### config.mk
export PLATFORM = asap7
export DESIGN_NAME = alien_formation_mover
export DESIGN_NICKNAME = d
export VERILOG_FILES = /design/src/rtl/alien_formation_mover.sv
export SDC_FILE = /design/constraint.sdc
export NUM_CORES = 1
export LEC_CHECK = 0
export BUFFER_PORTS_ARGS = -buffer_cell BUFx2_ASAP7_75t_R
export CORE_MARGIN = 0.75
export CORE_UTILIZATION = 65
export CORNER = BC
export DETAILED_ROUTE_END_ITERATION = 6
export GPL_TIMING_DRIVEN = 0
export PLACE_DENSITY_LB_ADDON = 0.1
export SLEW_MARGIN = 5
export SYNTH_ARGS = -nofsm -noshare
export SYNTH_HDL_FRONTEND = slang
export SYNTH_SLANG_ARGS = --single-unit
### constraint.sdc
# times in ps, capacitances in fF
create_clock -name clk -period 665 [get_ports clk]
set_clock_uncertainty 5 [all_clocks]
set_input_delay 99.75 -clock clk [delete_from_list [all_inputs] [get_ports clk]]
set_output_delay 99.75 -clock clk [all_outputs]
set_load 5 [all_outputs]
### src/rtl/alien_formation_mover.sv
// -----------------------------------------------------------------------------
// alien_formation_mover
//
// Purpose:
//   Executes the per-step motion commands of the alien formation. A step timer
//   issues a periodic one-cycle step_tick to the upstream zig-zag motion
//   controller. One cycle later (move_strobe) the controller's one-hot motion
//   code is applied to the formation position. The block feeds back whether a
//   left or right step is possible. It shortens the step period after every
//   downward step. It raises a sticky flag once the formation has landed.
//
// Ports:
//   clk            in   1   system clock
//   reset          in   1   synchronous, active-high reset
//   motion         in   3   one-hot motion code: bit2 right, bit1 down,
//                           bit0 left, 000 none
//   pause          in   1   freezes the step timer
//   step_tick      out  1   one-cycle enable pulse to the motion controller
//   can_left       out  1   a left step is possible from the current X
//   can_right      out  1   a right step is possible from the current X
//   x_pos          out  10  formation left-edge X
//   y_pos          out  10  formation top-edge Y
//   step_period    out  26  current cycles per step
//   reached_bottom out  1   sticky landed flag, halts the step timer
//   illegal_motion out  1   sticky flag for a nonzero, non-one-hot motion code
// -----------------------------------------------------------------------------
module alien_formation_mover #(
  parameter int X_START       = 16,
  parameter int Y_START       = 0,
  parameter int X_MIN         = 0,
  parameter int X_RIGHT_LIMIT = 32,
  parameter int STEP_X        = 8,
  parameter int STEP_Y        = 8,
  parameter int Y_BOTTOM      = 24,
  parameter int PERIOD_INIT   = 4,
  parameter int PERIOD_DEC    = 1,
  parameter int PERIOD_MIN    = 2
) (
  input  logic        clk,
  input  logic        reset,
  input  logic [2:0]  motion,
  input  logic        pause,
  output logic        step_tick,
  output logic        can_left,
  output logic        can_right,
  output logic [9:0]  x_pos,
  output logic [9:0]  y_pos,
  output logic [25:0] step_period,
  output logic        reached_bottom,
  output logic        illegal_motion
);

  // Motion codes from the controller. There is no FSM here. These constants
  // name the only legal codes.
  localparam logic [2:0] MOTION_NONE  = 3'b000;
  localparam logic [2:0] MOTION_LEFT  = 3'b001;
  localparam logic [2:0] MOTION_DOWN  = 3'b010;
  localparam logic [2:0] MOTION_RIGHT = 3'b100;

  // Position constants in register width (10 bits). Compare constants are
  // one bit wider (11 bits) so that x/y plus a step cannot wrap before the
  // saturation test.
  localparam logic [9:0]  X_START_P     = 10'(X_START);
  localparam logic [9:0]  Y_START_P     = 10'(Y_START);
  localparam logic [9:0]  X_MIN_P       = 10'(X_MIN);
  localparam logic [9:0]  X_RIGHT_P     = 10'(X_RIGHT_LIMIT);
  localparam logic [9:0]  STEP_X_P      = 10'(STEP_X);
  localparam logic [9:0]  Y_BOTTOM_P    = 10'(Y_BOTTOM);
  localparam logic [10:0] STEP_X_W      = 11'(STEP_X);
  localparam logic [10:0] STEP_Y_W      = 11'(STEP_Y);
  localparam logic [10:0] X_RIGHT_W     = 11'(X_RIGHT_LIMIT);
  localparam logic [10:0] Y_BOTTOM_W    = 11'(Y_BOTTOM);
  localparam logic [10:0] LEFT_THRESH_W = 11'(X_MIN + STEP_X);

  // Period constants. PERIOD_SHRINK_MIN is the smallest period that can still
  // be reduced by PERIOD_DEC without going below the floor.
  localparam logic [25:0] PERIOD_INIT_P     = 26'(PERIOD_INIT);
  localparam logic [25:0] PERIOD_DEC_P      = 26'(PERIOD_DEC);
  localparam logic [25:0] PERIOD_MIN_P      = 26'(PERIOD_MIN);
  localparam logic [25:0] PERIOD_SHRINK_MIN = 26'(PERIOD_MIN + PERIOD_DEC);

  logic [25:0] count;
  logic        move_strobe;
  logic        timer_run;
  logic        timer_expired;

  logic        is_left;
  logic        is_right;
  logic        is_down;
  logic        is_bad;

  logic [10:0] right_sum;
  logic [10:0] down_sum;
  logic [9:0]  x_next;
  logic [9:0]  y_next;
  logic [25:0] period_next;
  logic        illegal_next;
  logic        bottom_next;

  // The timer only advances while the game is running: not paused and not
  // landed. The >= compare, rather than ==, means a period that shrinks
  // below the current count still expires on the next compare instead of
  // wrapping through 2^26 cycles.
  always_comb begin
    timer_run     = !pause && !reached_bottom;
    timer_expired = (count >= (step_period - 26'd1));
  end

  // Step timer and registered step_tick. When the timer is frozen the
  // count holds its value, so a paused step resumes where it stopped
  // instead of starting a fresh period.
  always_ff @(posedge clk) begin
    if (reset) begin
      count     <= 26'd0;
      step_tick <= 1'b0;
    end else if (!timer_run) begin
      step_tick <= 1'b0;
    end else if (timer_expired) begin
      count     <= 26'd0;
      step_tick <= 1'b1;
    end else begin
      count     <= count + 26'd1;
      step_tick <= 1'b0;
    end
  end

  // move_strobe trails step_tick by one cycle. The controller changes state
  // on the tick edge, so its motion code is only valid in this later cycle.
  // move_strobe is not gated by pause or reached_bottom, so a move that is
  // already in flight still completes. Reset clears it, which discards a
  // pending move.
  always_ff @(posedge clk) begin
    if (reset) begin
      move_strobe <= 1'b0;
    end else begin
      move_strobe <= step_tick;
    end
  end

  // Decode the motion code. Only the three one-hot codes and 000 are
  // meaningful. Any other nonzero code is flagged and produces no movement.
  always_comb begin
    is_left  = (motion == MOTION_LEFT);
    is_right = (motion == MOTION_RIGHT);
    is_down  = (motion == MOTION_DOWN);
    is_bad   = (motion != MOTION_NONE) && !is_left && !is_right && !is_down;
  end

  // Candidate sums are computed 11 bits wide, so the saturation test sees the
  // true value even near the top of the 10-bit range. can_left and
  // can_right depend only on the registered x_pos, so the controller sees
  // them settle within the current cycle.
  always_comb begin
    right_sum = {1'b0, x_pos} + STEP_X_W;
    down_sum  = {1'b0, y_pos} + STEP_Y_W;
    can_left  = ({1'b0, x_pos} >= LEFT_THRESH_W);
    can_right = (right_sum <= X_RIGHT_W);
  end

  // Next-state for position, period and illegal flag. Motion is ignored
  // outside move_strobe. A left step compares against the threshold before
  // subtracting, so x never wraps below X_MIN. A down step also shortens
  // the period, down to the floor.
  always_comb begin
    x_next       = x_pos;
    y_next       = y_pos;
    period_next  = step_period;
    illegal_next = illegal_motion;
    if (move_strobe) begin
      if (is_right) begin
        if (right_sum > X_RIGHT_W) begin
          x_next = X_RIGHT_P;
        end else begin
          x_next = right_sum[9:0];
        end
      end else if (is_left) begin
        if ({1'b0, x_pos} < LEFT_THRESH_W) begin
          x_next = X_MIN_P;
        end else begin
          x_next = x_pos - STEP_X_P;
        end
      end else if (is_down) begin
        if (down_sum >= Y_BOTTOM_W) begin
          y_next = Y_BOTTOM_P;
        end else begin
          y_next = down_sum[9:0];
        end
        if (step_period < PERIOD_SHRINK_MIN) begin
          period_next = PERIOD_MIN_P;
        end else begin
          period_next = step_period - PERIOD_DEC_P;
        end
      end else if (is_bad) begin
        illegal_next = 1'b1;
      end
    end
    bottom_next = reached_bottom || ({1'b0, y_next} >= Y_BOTTOM_W);
  end

  // Formation state registers. reached_bottom is set on the same edge that
  // y_pos reaches the bottom row. From the next cycle on it freezes the
  // timer, and it stays set until reset.
  always_ff @(posedge clk) begin
    if (reset) begin
      x_pos          <= X_START_P;
      y_pos          <= Y_START_P;
      step_period    <= PERIOD_INIT_P;
      reached_bottom <= 1'b0;
      illegal_motion <= 1'b0;
    end else begin
      x_pos          <= x_next;
      y_pos          <= y_next;
      step_period    <= period_next;
      reached_bottom <= bottom_next;
      illegal_motion <= illegal_next;
    end
  end

endmodule

[After elaboration in Yosys (flattened, before gate mapping)]
Index checks and enable logic that the tools add are counted.
Operators by class
  equality and inequality tests: 3
  bitwise logic cells: 4
  order comparisons: 8
  reductions and logical operators: 16
  muxes and demuxes: 12
  add/subtract/negate cells: 5
Operators with widths (number)
  10-bit 2-to-1 mux: 9
  26-bit 2-to-1 mux: 2
  26-bit by 1-bit adder with 26-bit output (second input constant): 1
  26-bit >= comparator: 1
  26-bit by 2-bit less-than comparator with 1-bit output (second input constant): 1
  26-bit by 1-bit subtractor with 26-bit output (second input constant): 1
  10-bit by 4-bit adder with 11-bit output (second input constant): 2
  11-bit by 5-bit >= comparator with 1-bit output (second input constant): 1
  11-bit by 6-bit greater-than comparator with 1-bit output (second input constant): 1
  11-bit by 6-bit <= comparator with 1-bit output (second input constant): 1
  10-bit by 4-bit >= comparator with 1-bit output (second input constant): 1
  10-bit by 5-bit >= comparator with 1-bit output (second input constant): 1
  10-bit by 4-bit less-than comparator with 1-bit output (second input constant): 1
  10-bit by 4-bit subtractor with 10-bit output (second input constant): 1
  1-bit logical NOT: 5
  5-bit AND reduction: 1
  1-bit logical AND: 4
  1-bit NOT: 4
  4-bit AND reduction: 1
  3-bit by 1-bit equality test with 1-bit output (second input constant): 1
  3-bit by 2-bit equality test with 1-bit output (second input constant): 1
  3-bit equality test (second input constant): 1
  3-bit nonzero test: 1
  2-bit AND reduction: 1
  4 further kinds: 4
Word-level totals
  output and inout port bits: 51
  word-level logic and storage cells: 56
  flip-flop bits (word level): 76

[Longest topological paths before layout]
Gate-level depths: netlist of run 1.
  depth after elaboration: 9
  gate-level depth with buffers: 12
  depth with buffers taken out: 8

[Least setup slack after synthesis of run 1]
Ideal clock, no wire load.
  path kind: register to register
  start point: reg step_period[3]
  end point: reg count[24]
  data arrival time: 315.6 ps
  cell stages (with the launch flop): 13
  clock period less this slack: 329.8 ps
  path slack: 335.2 ps
  data required time: 650.8 ps
  cell sequence: DFFHQNx1 BUFx6f AND4x2 BUFx6f AND5x1 XNOR2x2 XOR2x2 AND5x1 AOI211x1 OA211x2 BUFx3 BUFx4f AO32x1
On the way
  cells in the longest elaborated chain, start to end: 3
RTL lines
  start, declared: line 48  | output logic [25:0] step_period,
  start signal, assigned: line 213  | step_period <= period_next;
  26-bit by 1-bit subtractor with 26-bit output: line 106  | timer_expired = (count >= (step_period - 26'd1));
  26-bit >= comparator: line 106
  26-bit 2-to-1 mux: line 118  | end else if (timer_expired) begin
  end signal, assigned: line 122  | count <= count + 26'd1;
  end, declared: line 82  | logic [25:0] count;
No other way between the ends.
A chain may end at the register's enable or synchronous reset.

[Worst setup path in the final report of run 1]
  start point: reg step_period[2]
  end point: reg step_tick
On the way
  cells in the longest elaborated chain, start to end: 3
RTL lines
  26-bit by 1-bit subtractor with 26-bit output: line 106
  26-bit >= comparator: line 106
  1-bit 2-to-1 mux: line 118
  end signal, assigned: line 117  | step_tick <= 1'b0;
  end signal, assigned: line 120  | step_tick <= 1'b1;
  end signal, assigned: line 123  | step_tick <= 1'b0;
  end, declared: line 43  | output logic step_tick,
No other way between the ends.

==> flow_summary_export.csv, run 1 <==
group,metric,value,unit
logic_synthesis,post_synth_inst_count,622,
sta,maxClockFrequency,2770,MHz
floorplanning,floorplan.die_area,154,um2
clocking,htree_num_levels,3,
pwr,cellPowerDensity,4360,nW/um2
grt,grt_start_max_net_pins,14,
worst_setup_path,crit_path_start_kind,"flip-flop",
placed_design,dpl.cell_count,757,
pwr,power_frac_comb,10.5,%
job,maxCapViolations,0,
final_layout,nets,694,
routing,detail_route.vias_per_cell,7.82,
floorplanning,die_x,12.4,um
logic_synthesis,synthesis.yosys.warnings,1,
logic_synthesis,synth.ff_latch_count,73,
worst_setup_path,reg2reg_slack,304,ps
routing,drt_pass1_iterations,4,
clocking,cts_resized,0,
worst_setup_path,worst-endpoint-required,696,ps
clocking,tritoncts,"built",
logic_synthesis,syn_area_per_cell,0.124,um2
pwr,vdd_drop_max,2.70,mV
sta,min_period,361,ps
grt,grt-ovfl-total,0,
sta,timing.final.crit_share,54.3,%
clocking,worst_skew_pair.late_latency,49,ps
routing,antenna_left,0,
pwr,netSwitchingFraction,24.2,%
routing,detail_route.drc_violations,0,
clocking,tritoncts.num_buffers,9,
worst_setup_path,critical-path-max-stage-delay,41,ps
grt,grt_pass1_wl,2630,um
worst_setup_path,worstReg2RegStart,"step_period[2]",
worst_setup_path,timing.critical_path.max_delay_family,"simple AND/OR/NAND/NOR gates",
logic_synthesis,mappedNetlistArea,77.1,um2
pwr,p_int,284,uW
floorplanning,floorplan.core_area,117,um2
sta,rsz0062_at_grt,"no",
placed_design,dpl.hpwl,1250,um
worst_setup_path,worst_ep_arrival_time,392,ps
logic_synthesis,seq_total_area_yosys,27.6,%
routing,route.final.wire_length,1640,um
worst_setup_path,cpMaxStageDelayCell,"DFFHQNx1_ASAP7_75t_R",
sta,setup-tns-final,0,ps
worst_setup_path,cp.buffers_inverters,4,
routing,drt-initial-drc-count,78,
placed_design,port_buffers,53,
logic_synthesis,dominantRegCellSynth,"DFFHQNx1_ASAP7_75t_R",
sta,slew_headroom,84.8,%
final_layout,antennaDiodeCount,0,
worst_setup_path,setup.worst_path.end,"step_tick",
sta,worst_slew_pin_slew,48.5,ps
routing,vias,6042,
clocking,cts_sinks,73,
worst_setup_path,timing.rr.end,"step_tick",
logic_synthesis,library_cells_used_by_synthesis,42,
worst_setup_path,crit_path_depth,12,
sta,report.final.setup_viol,0,
worst_setup_path,worst_setup_path_end_kind,"flip-flop",
sta,report.final.hold_viol_count,0,
clocking,cts_hold_buf,0,
grt,grt_use_total,13.3,%
pwr,clockPowerShare,44.3,%
pwr,switchingPower,90.6,uW
sta,maxSlewViolCount,0,
clocking,cts.path.max_buffers,2,
pwr,sequentialPowerShare,45.2,%
worst_setup_path,timing_worst_setup_path_type,"reg -> reg",
pwr,power_leakage,64.5,nW
final_layout,final_cells,773,
clocking,clkTransAtPathRegs,20,ps
worst_hold_path,hp-start,"step_tick",
clocking,cts_setup_buffers,0,
floorplanning,top_level_ports,57,
worst_hold_path,hp-class,"reg -> reg",
worst_setup_path,reg2regPathDepth,12,
routing,wire_per_inst,2.12,um
worst_setup_path,crit_path_start,"step_period[2]",
final_layout,layout-drive-gt1-share,40.5,%
worst_setup_path,cp_max_fo,10,
floorplanning,std_cell_rows,40,
status,outcome,"finished clean",
logic_synthesis,synth-async-reset-ratio,0,%
clocking,cts_root_buffer,"BUFx4_ASAP7_75t_R",
floorplanning,die_y,12.4,um
final_layout,synth_to_final_area_change,11.5,%
floorplanning,start_util,65.8,%
grt,grt_pass1_vias,5525,
placed_design,routabilityCongestion,0.589,
worst_setup_path,crit_path_cell_trace,"BUFx6f > AND4x2 > AND4x2 > BUFx6f > AOI21x1 > OR4x1 > OR4x1 > OR5x1 > OA211x2 > BUFx3 > BUFx4f > AOI211x1",
-- sequential cells by signal, summed over array words and instances (netlist names) --
register,flops
y_pos,10
x_pos,7
step_period,26
count,26
illegal_motion,1
move_strobe,1
reached_bottom,1
step_tick,1
-- kinds of logic (layout without fill, tap and decap cells) --
group / count (synthesis) / after routing / synth area share (%)
simple gates: 233 / 233 / 28.5
compound gates: 149 / 149 / 23.7
buf+inv: 112 / 181 / 9.11
flops: 73 / 73 / 27.6
xor+xnor: 48 / 48 / 9.98
fa+ha+maj: 6 / 6 / 1.02
other cells: 1 / 3 / 0.0567
-- layout by cell type, fill, tap and decap left out, types with 12 or more instances in the layout --
| master | n |
|---|---|
| OA21x2_ASAP7_75t_R | 25 |
| OR4x1_ASAP7_75t_R | 12 |
| AND3x1_ASAP7_75t_R | 31 |
| AND4x1_ASAP7_75t_R | 24 |
| AOI22x1_ASAP7_75t_R | 14 |
| OAI21x1_ASAP7_75t_R | 12 |
| OR2x2_ASAP7_75t_R | 12 |
| NAND2x1_ASAP7_75t_R | 28 |
| DFFHQNx1_ASAP7_75t_R | 73 |
| BUFx2_ASAP7_75t_R | 85 |
| AO21x1_ASAP7_75t_R | 27 |
| NOR2x1_ASAP7_75t_R | 31 |
| XNOR2x2_ASAP7_75t_R | 32 |
| OR3x1_ASAP7_75t_R | 28 |
| AND2x2_ASAP7_75t_R | 45 |
| INVx1_ASAP7_75t_R | 66 |
| AO32x1_ASAP7_75t_R | 21 |
| XOR2x2_ASAP7_75t_R | 16 |
-- worst register-to-register path, stage delays in order, from the launching register on --
cell,delay [ps]
DFFHQNx1_ASAP7_75t_R,41
BUFx6f_ASAP7_75t_R,18
AND4x2_ASAP7_75t_R,34
AND4x2_ASAP7_75t_R,39
BUFx6f_ASAP7_75t_R,23
AOI21x1_ASAP7_75t_R,11
OR4x1_ASAP7_75t_R,30
OR4x1_ASAP7_75t_R,30
OR5x1_ASAP7_75t_R,34
OA211x2_ASAP7_75t_R,25
BUFx3_ASAP7_75t_R,19
BUFx4f_ASAP7_75t_R,24
AOI211x1_ASAP7_75t_R,16
-- final cells by class --
type                    count  area, um2
flip-flops and latches     73       21.3
tie cells                   3      0.131
plain buffers              46       4.14
fillers                   630       31.2
multi-input cells         436       48.8
repair buffers             53       3.86
clock inverters             2      0.219
well taps                  80       2.33
inverters                  66       2.89
clock buffers              14       2.38
-- per-layer routing --
metal / wire (um) / vias up / global-route usage, % / part of all wire, %
M1: - / 2326 / - / -
M2: 606 / 3282 / 31.0 / 37
M3: 832 / 381 / 27.6 / 51
M4: 161 / 53 / 3.24 / 9.8
M5: 34 / 0 / 2.97 / 2.1
M6: 0 / 0 / 0 / 0
M7: 0 / - / 0 / 0
-- power by group through the flow --
stage	combinational (mW)	sequential [mW]	clock, mW
after floorplan	0.0335	0.176	0
after global placement	0.0388	0.176	0
after detailed placement	0.0391	0.176	0
after CTS	0.0392	0.170	0.166
after global routing	0.0407	0.170	0.171
final	0.0394	0.170	0.166
-- through the flow --
stage	hold WS (ps)	utilization [%]	area [um2]	total power [mW]	setup WS, ps
after global routing	32.9	73.4	86.0	0.382	299
after global placement	31.9	71.2	83.4	0.215	314
after detailed placement	31.9	71.2	83.4	0.215	311
final	30.7	73.4	86.0	0.375	304
after CTS	30.1	73.4	86.0	0.375	309
after floorplan	30.8	-	77.2	0.210	335
-- cells in the mapped netlist, types with 5 or more instances --
master / count / area (um2)
OR5x1_ASAP7_75t_R: 5 / 0.583
BUFx3_ASAP7_75t_R: 5 / 0.437
AND2x2_ASAP7_75t_R: 45 / 3.94
AO21x1_ASAP7_75t_R: 27 / 2.36
AND4x1_ASAP7_75t_R: 24 / 2.45
AND5x1_ASAP7_75t_R: 7 / 0.816
NAND2x1_ASAP7_75t_R: 28 / 2.45
OA211x2_ASAP7_75t_R: 10 / 1.17
OAI21x1_ASAP7_75t_R: 12 / 1.40
AO22x1_ASAP7_75t_R: 5 / 0.656
AO31x2_ASAP7_75t_R: 6 / 1.40
MAJx2_ASAP7_75t_R: 6 / 0.787
AOI21x1_ASAP7_75t_R: 11 / 1.28
DFFHQNx1_ASAP7_75t_R: 73 / 21.3
AND3x1_ASAP7_75t_R: 31 / 2.71
AOI22x1_ASAP7_75t_R: 14 / 2.04
INVx1_ASAP7_75t_R: 66 / 2.89
OA21x2_ASAP7_75t_R: 25 / 2.55
OR3x1_ASAP7_75t_R: 28 / 2.45
OR2x2_ASAP7_75t_R: 12 / 1.05
XOR2x2_ASAP7_75t_R: 16 / 2.57
BUFx2_ASAP7_75t_R: 32 / 2.33
OR4x1_ASAP7_75t_R: 12 / 1.22
NOR2x1_ASAP7_75t_R: 31 / 2.71
NAND3x1_ASAP7_75t_R: 5 / 0.802
AO32x1_ASAP7_75t_R: 21 / 2.45
XNOR2x2_ASAP7_75t_R: 32 / 5.13
BUFx6f_ASAP7_75t_R: 6 / 0.875
-- worst min-delay path by stage --
| stage | end | slack, ps | cells after the start |
|---|---|---|---|
| CTS | move_strobe | 30 | 1 |
| global route | move_strobe | 33 | 1 |
| floorplan | y_pos[0] | 31 | 1 |
| detailed placement | y_pos[1] | 32 | 1 |
| finish | move_strobe | 31 | 1 |
| global placement | y_pos[2] | 32 | 1 |
No activity file was read; power rests on OpenSTA's default activity.
==> inputs of run 2 (changes only) <==
Settings changed: ABC_AREA set to 1, CORE_UTILIZATION 65 to 55.
Clock period 665 ps to 291 ps, I/O delays scaled along.
==> flow_summary_export.csv, run 2 <==
group,metric,value,unit
status,outcome,"finished, violations left",
status,failing_checks,"setup timing",
sta,worst_slew_pin_slew,55.2,ps
logic_synthesis,library_cells_used_by_synthesis,39,
routing,detailroute.wirelength.m4,92,um
final_layout,nets,746,
floorplanning,std_cell_rows,43,
grt,grt_pass1_wl,2500,um
worst_setup_path,cp_max_fo,7,
worst_hold_path,hp-class,"in -> reg",
grt,grt_use_total,11.0,%
worst_hold_path,timing.hold.worst_path_depth,3,
final_layout,layout_top_registers,"count x26, step_period x26, y_pos x10",
final_layout,final_cells,831,
routing,detail_route.vias_per_cell,6.82,
floorplanning,die_x,13.4,um
logic_synthesis,syn_area_per_cell,0.121,um2
logic_synthesis,synth_top_cells_by_area,"DFFHQNx1_ASAP7_75t_R 27%, NOR2x1_ASAP7_75t_R 7.1%, NAND2x1_ASAP7_75t_R 6.8%, INVx1_ASAP7_75t_R 6.0%, NAND3x1_ASAP7_75t_R 5.7%",
logic_synthesis,synth-async-reset-ratio,0,%
final_layout,antennaDiodeCount,0,
logic_synthesis,synthesis.yosys.warnings,1,
sta,report.final.hold_viol_count,0,
routing,drt-initial-drc-count,93,
logic_synthesis,post-synth-top-area-fraction,27.2,%
sta,maxClockFrequency,3050,MHz
logic_synthesis,synth_common_cells,"107 x INVx1_ASAP7_75t_R, 73 x DFFHQNx1_ASAP7_75t_R, 63 x NOR2x1_ASAP7_75t_R, 61 x NAND2x1_ASAP7_75t_R, 44 x AND2x2_ASAP7_75t_R",
final_layout,synth_to_final_area_change,15.4,%
placed_design,dpl.hpwl,1200,um
worst_setup_path,worst_ep_arrival_time,363,ps
logic_synthesis,seq_total_area_yosys,27.2,%
placed_design,dpl_worst_slack,-63.7,ps
grt,grt_start_max_net_pins,13,
final_layout,layout.cells.most_common_list,"106 x INVx1_ASAP7_75t_R, 72 x BUFx2_ASAP7_75t_R, 64 x DFFHQNx1_ASAP7_75t_R",
sta,report.final.setup_viol,27,
worst_setup_path,crit_path_start_kind,"flip-flop",
worst_setup_path,timing.rr.end,"count[14]",
placed_design,dpl.cell_count,786,
final_layout,utilization,65.4,%
clocking,tritoncts.num_buffers,9,
final_layout,layout-drive-gt1-share,35.0,%
grt,grt-ovfl-total,0,
routing,wl_m3,790,um
worst_hold_path,hold_path_end,"count[2]",
worst_setup_path,reg2regPathDepth,17,
logic_synthesis,mappedNetlistArea,78.2,um2
sta,setup-tns-final,-938,ps
clocking,tritoncts,"built",
routing,antenna_left,0,
routing,drt_m2_wl,670,um
worst_setup_path,worst-endpoint-required,325,ps
clocking,cts.path.max_buffers,2,
logic_synthesis,synth.ff_latch_count,73,
logic_synthesis,dominantRegCellSynth,"DFFHQNx1_ASAP7_75t_R",
worst_setup_path,timing_worst_setup_path_type,"reg -> reg",
placed_design,routabilityCongestion,0.574,
floorplanning,start_util,56.7,%
sta,final_critical_path_setup_slack,-37.1,ps
routing,detail_route.drc_violations,0,
routing,route.final.wire_length,1590,um
sta,maxSlewViolCount,0,
routing,dr.max_layer_used,"M5",
final_layout,design_area,90.2,um2
floorplanning,die_y,13.4,um
clocking,cts_sinks,73,
placed_design,placedInstanceArea,84.7,um2
clocking,cts_root_buffer,"BUFx4_ASAP7_75t_R",
pwr,power_leakage,65.3,nW
final_layout,layout.cells.most_common,"INVx1_ASAP7_75t_R",
worst_setup_path,worstReg2RegStart,"step_period[3]",
placed_design,port_buffers,53,
sta,finalHoldWorstSlack,15.2,ps
logic_synthesis,synth_most_common_cell,"INVx1_ASAP7_75t_R",
sta,rsz0062_at_grt,"yes",
logic_synthesis,post_synth_inst_count,645,
sta,timing.final.crit_share,113,%
worst_setup_path,worst_setup_path_end_kind,"flip-flop",
sta,slew_headroom,82.7,%
routing,drt_pass1_iterations,3,
grt,grt_pass1_vias,5283,
floorplanning,floorplan.core_area,138,um2
pwr,power,727,uW
sta,min_period,328,ps
pwr,vdd_drop_max,3.82,mV
worst_hold_path,hp-start,"reset",
routing,wire_per_inst,1.91,um
job,maxCapViolations,0,
clocking,htree_num_levels,3,
pwr,cellPowerDensity,8050,nW/um2
floorplanning,floorplan.die_area,180,um2
clocking,clkTransAtPathRegs,20,ps
final_layout,num-fill-cells,776,
worst_setup_path,reg2reg_slack,-37,ps
clocking,worst_skew_pair.late_latency,48,ps
logic_synthesis,yosys.area.top_type,"DFFHQNx1_ASAP7_75t_R",
routing,vias,5671,
floorplanning,top_level_ports,57,
==> run 2: cell types whose count changed in the layout (fill, tap and decap cells not counted), sizes merged, moves of 11 or more <==
cell	before	now
OA21	25	13
OAI21	12	26
NAND3	5	29
AND4	27	4
NAND2	28	70
AOI21	11	27
OR2	12	1
AO32	21	9
XNOR2	32	0
NOR2	31	82
NOR3	1	18
INV	68	111
OR3	28	8
AOI22	14	1
==> run 2: layer usage <==
metal	up-vias	global-route usage, %
M7	-	0
M6	0	0
M5	0	2.87
M1	2265	-
M2	3129	25.8
M4	40	2.25
M3	237	22.6
==> run 2: how the worst max path moves through the flow <==
stage | slack (ps) | cells past startpoint | startpoint | to
floorplan | -30 | 15 | step_period[0] | count[23]
global placement | -62 | 17 | step_period[0] | count[4]
detailed placement | -64 | 17 | step_period[0] | count[3]
CTS | -36 | 17 | step_period[0] | count[14]
global route | -48 | 18 | step_period[12] | count[14]
finish | -37 | 17 | step_period[3] | count[14]
==> run 2: logic make-up after synthesis <==
| group | share of synthesized area (%) |
|---|---|
| AOI/OAI and AO/OA | 17.8 |
| xor gates and xnor gates | 4.98 |
| adders and majority gates | 0.168 |
| buffers and inverters | 9.31 |
| DFF | 27.2 |
| other | 0.0560 |
| and+or+nand+nor | 40.4 |
==> run 2: cell type report <==
type | count | area, um2 | share of cell area, %
repair buffers | 82 | 6.81 | 7.55
clock inverters | 3 | 0.219 | 0.242
multi-input cells | 438 | 50.1 | 55.5
clock buffers | 13 | 1.78 | 1.97
tie cells | 3 | 0.131 | 0.145
inverters | 108 | 4.78 | 5.30
plain buffers | 25 | 2.51 | 2.78
flip-flops and latches | 73 | 21.4 | 23.7
well taps | 86 | 2.51 | 2.78
==> run 2: power breakdown <==
group / total, mW / switching, mW / internal, mW
registers: 0.380 / 0.00204 / 0.378
logic: 0.0414 / 0.0257 / 0.0157
clock network: 0.305 / 0.145 / 0.160
==> run 2: worst max-delay path, stage by stage (launching register included) <==
cell and delay (ps):
DFFHQNx2_ASAP7_75t_R 53, NAND2x1_ASAP7_75t_R 17, NOR2x2_ASAP7_75t_R 12, NAND2x2_ASAP7_75t_R 17, NOR2x2_ASAP7_75t_R 25, XOR2x2_ASAP7_75t_R 36
NAND2x2_ASAP7_75t_R 8, NAND2x1_ASAP7_75t_R 10, NOR2x1_ASAP7_75t_R 10, NAND3x1_ASAP7_75t_R 18, NOR2x1_ASAP7_75t_R 11, NOR2x1_ASAP7_75t_R 10
NOR2x1_ASAP7_75t_R 10, NOR2x1_ASAP7_75t_R 11, AOI21x1_ASAP7_75t_R 10, BUFx6f_ASAP7_75t_R 19, BUFx12f_ASAP7_75t_R 17, NOR3x2_ASAP7_75t_R 8
==> run 2: timing repair <==
action / in CTS / in global routing
endpoints found under the setup margin: 27 / 27
pin swaps: 23 / 11
gates cloned: 2 / 0
hold buffers: 0 / 0
resized for setup: 18 / 5
setup buffers: 22 / 5
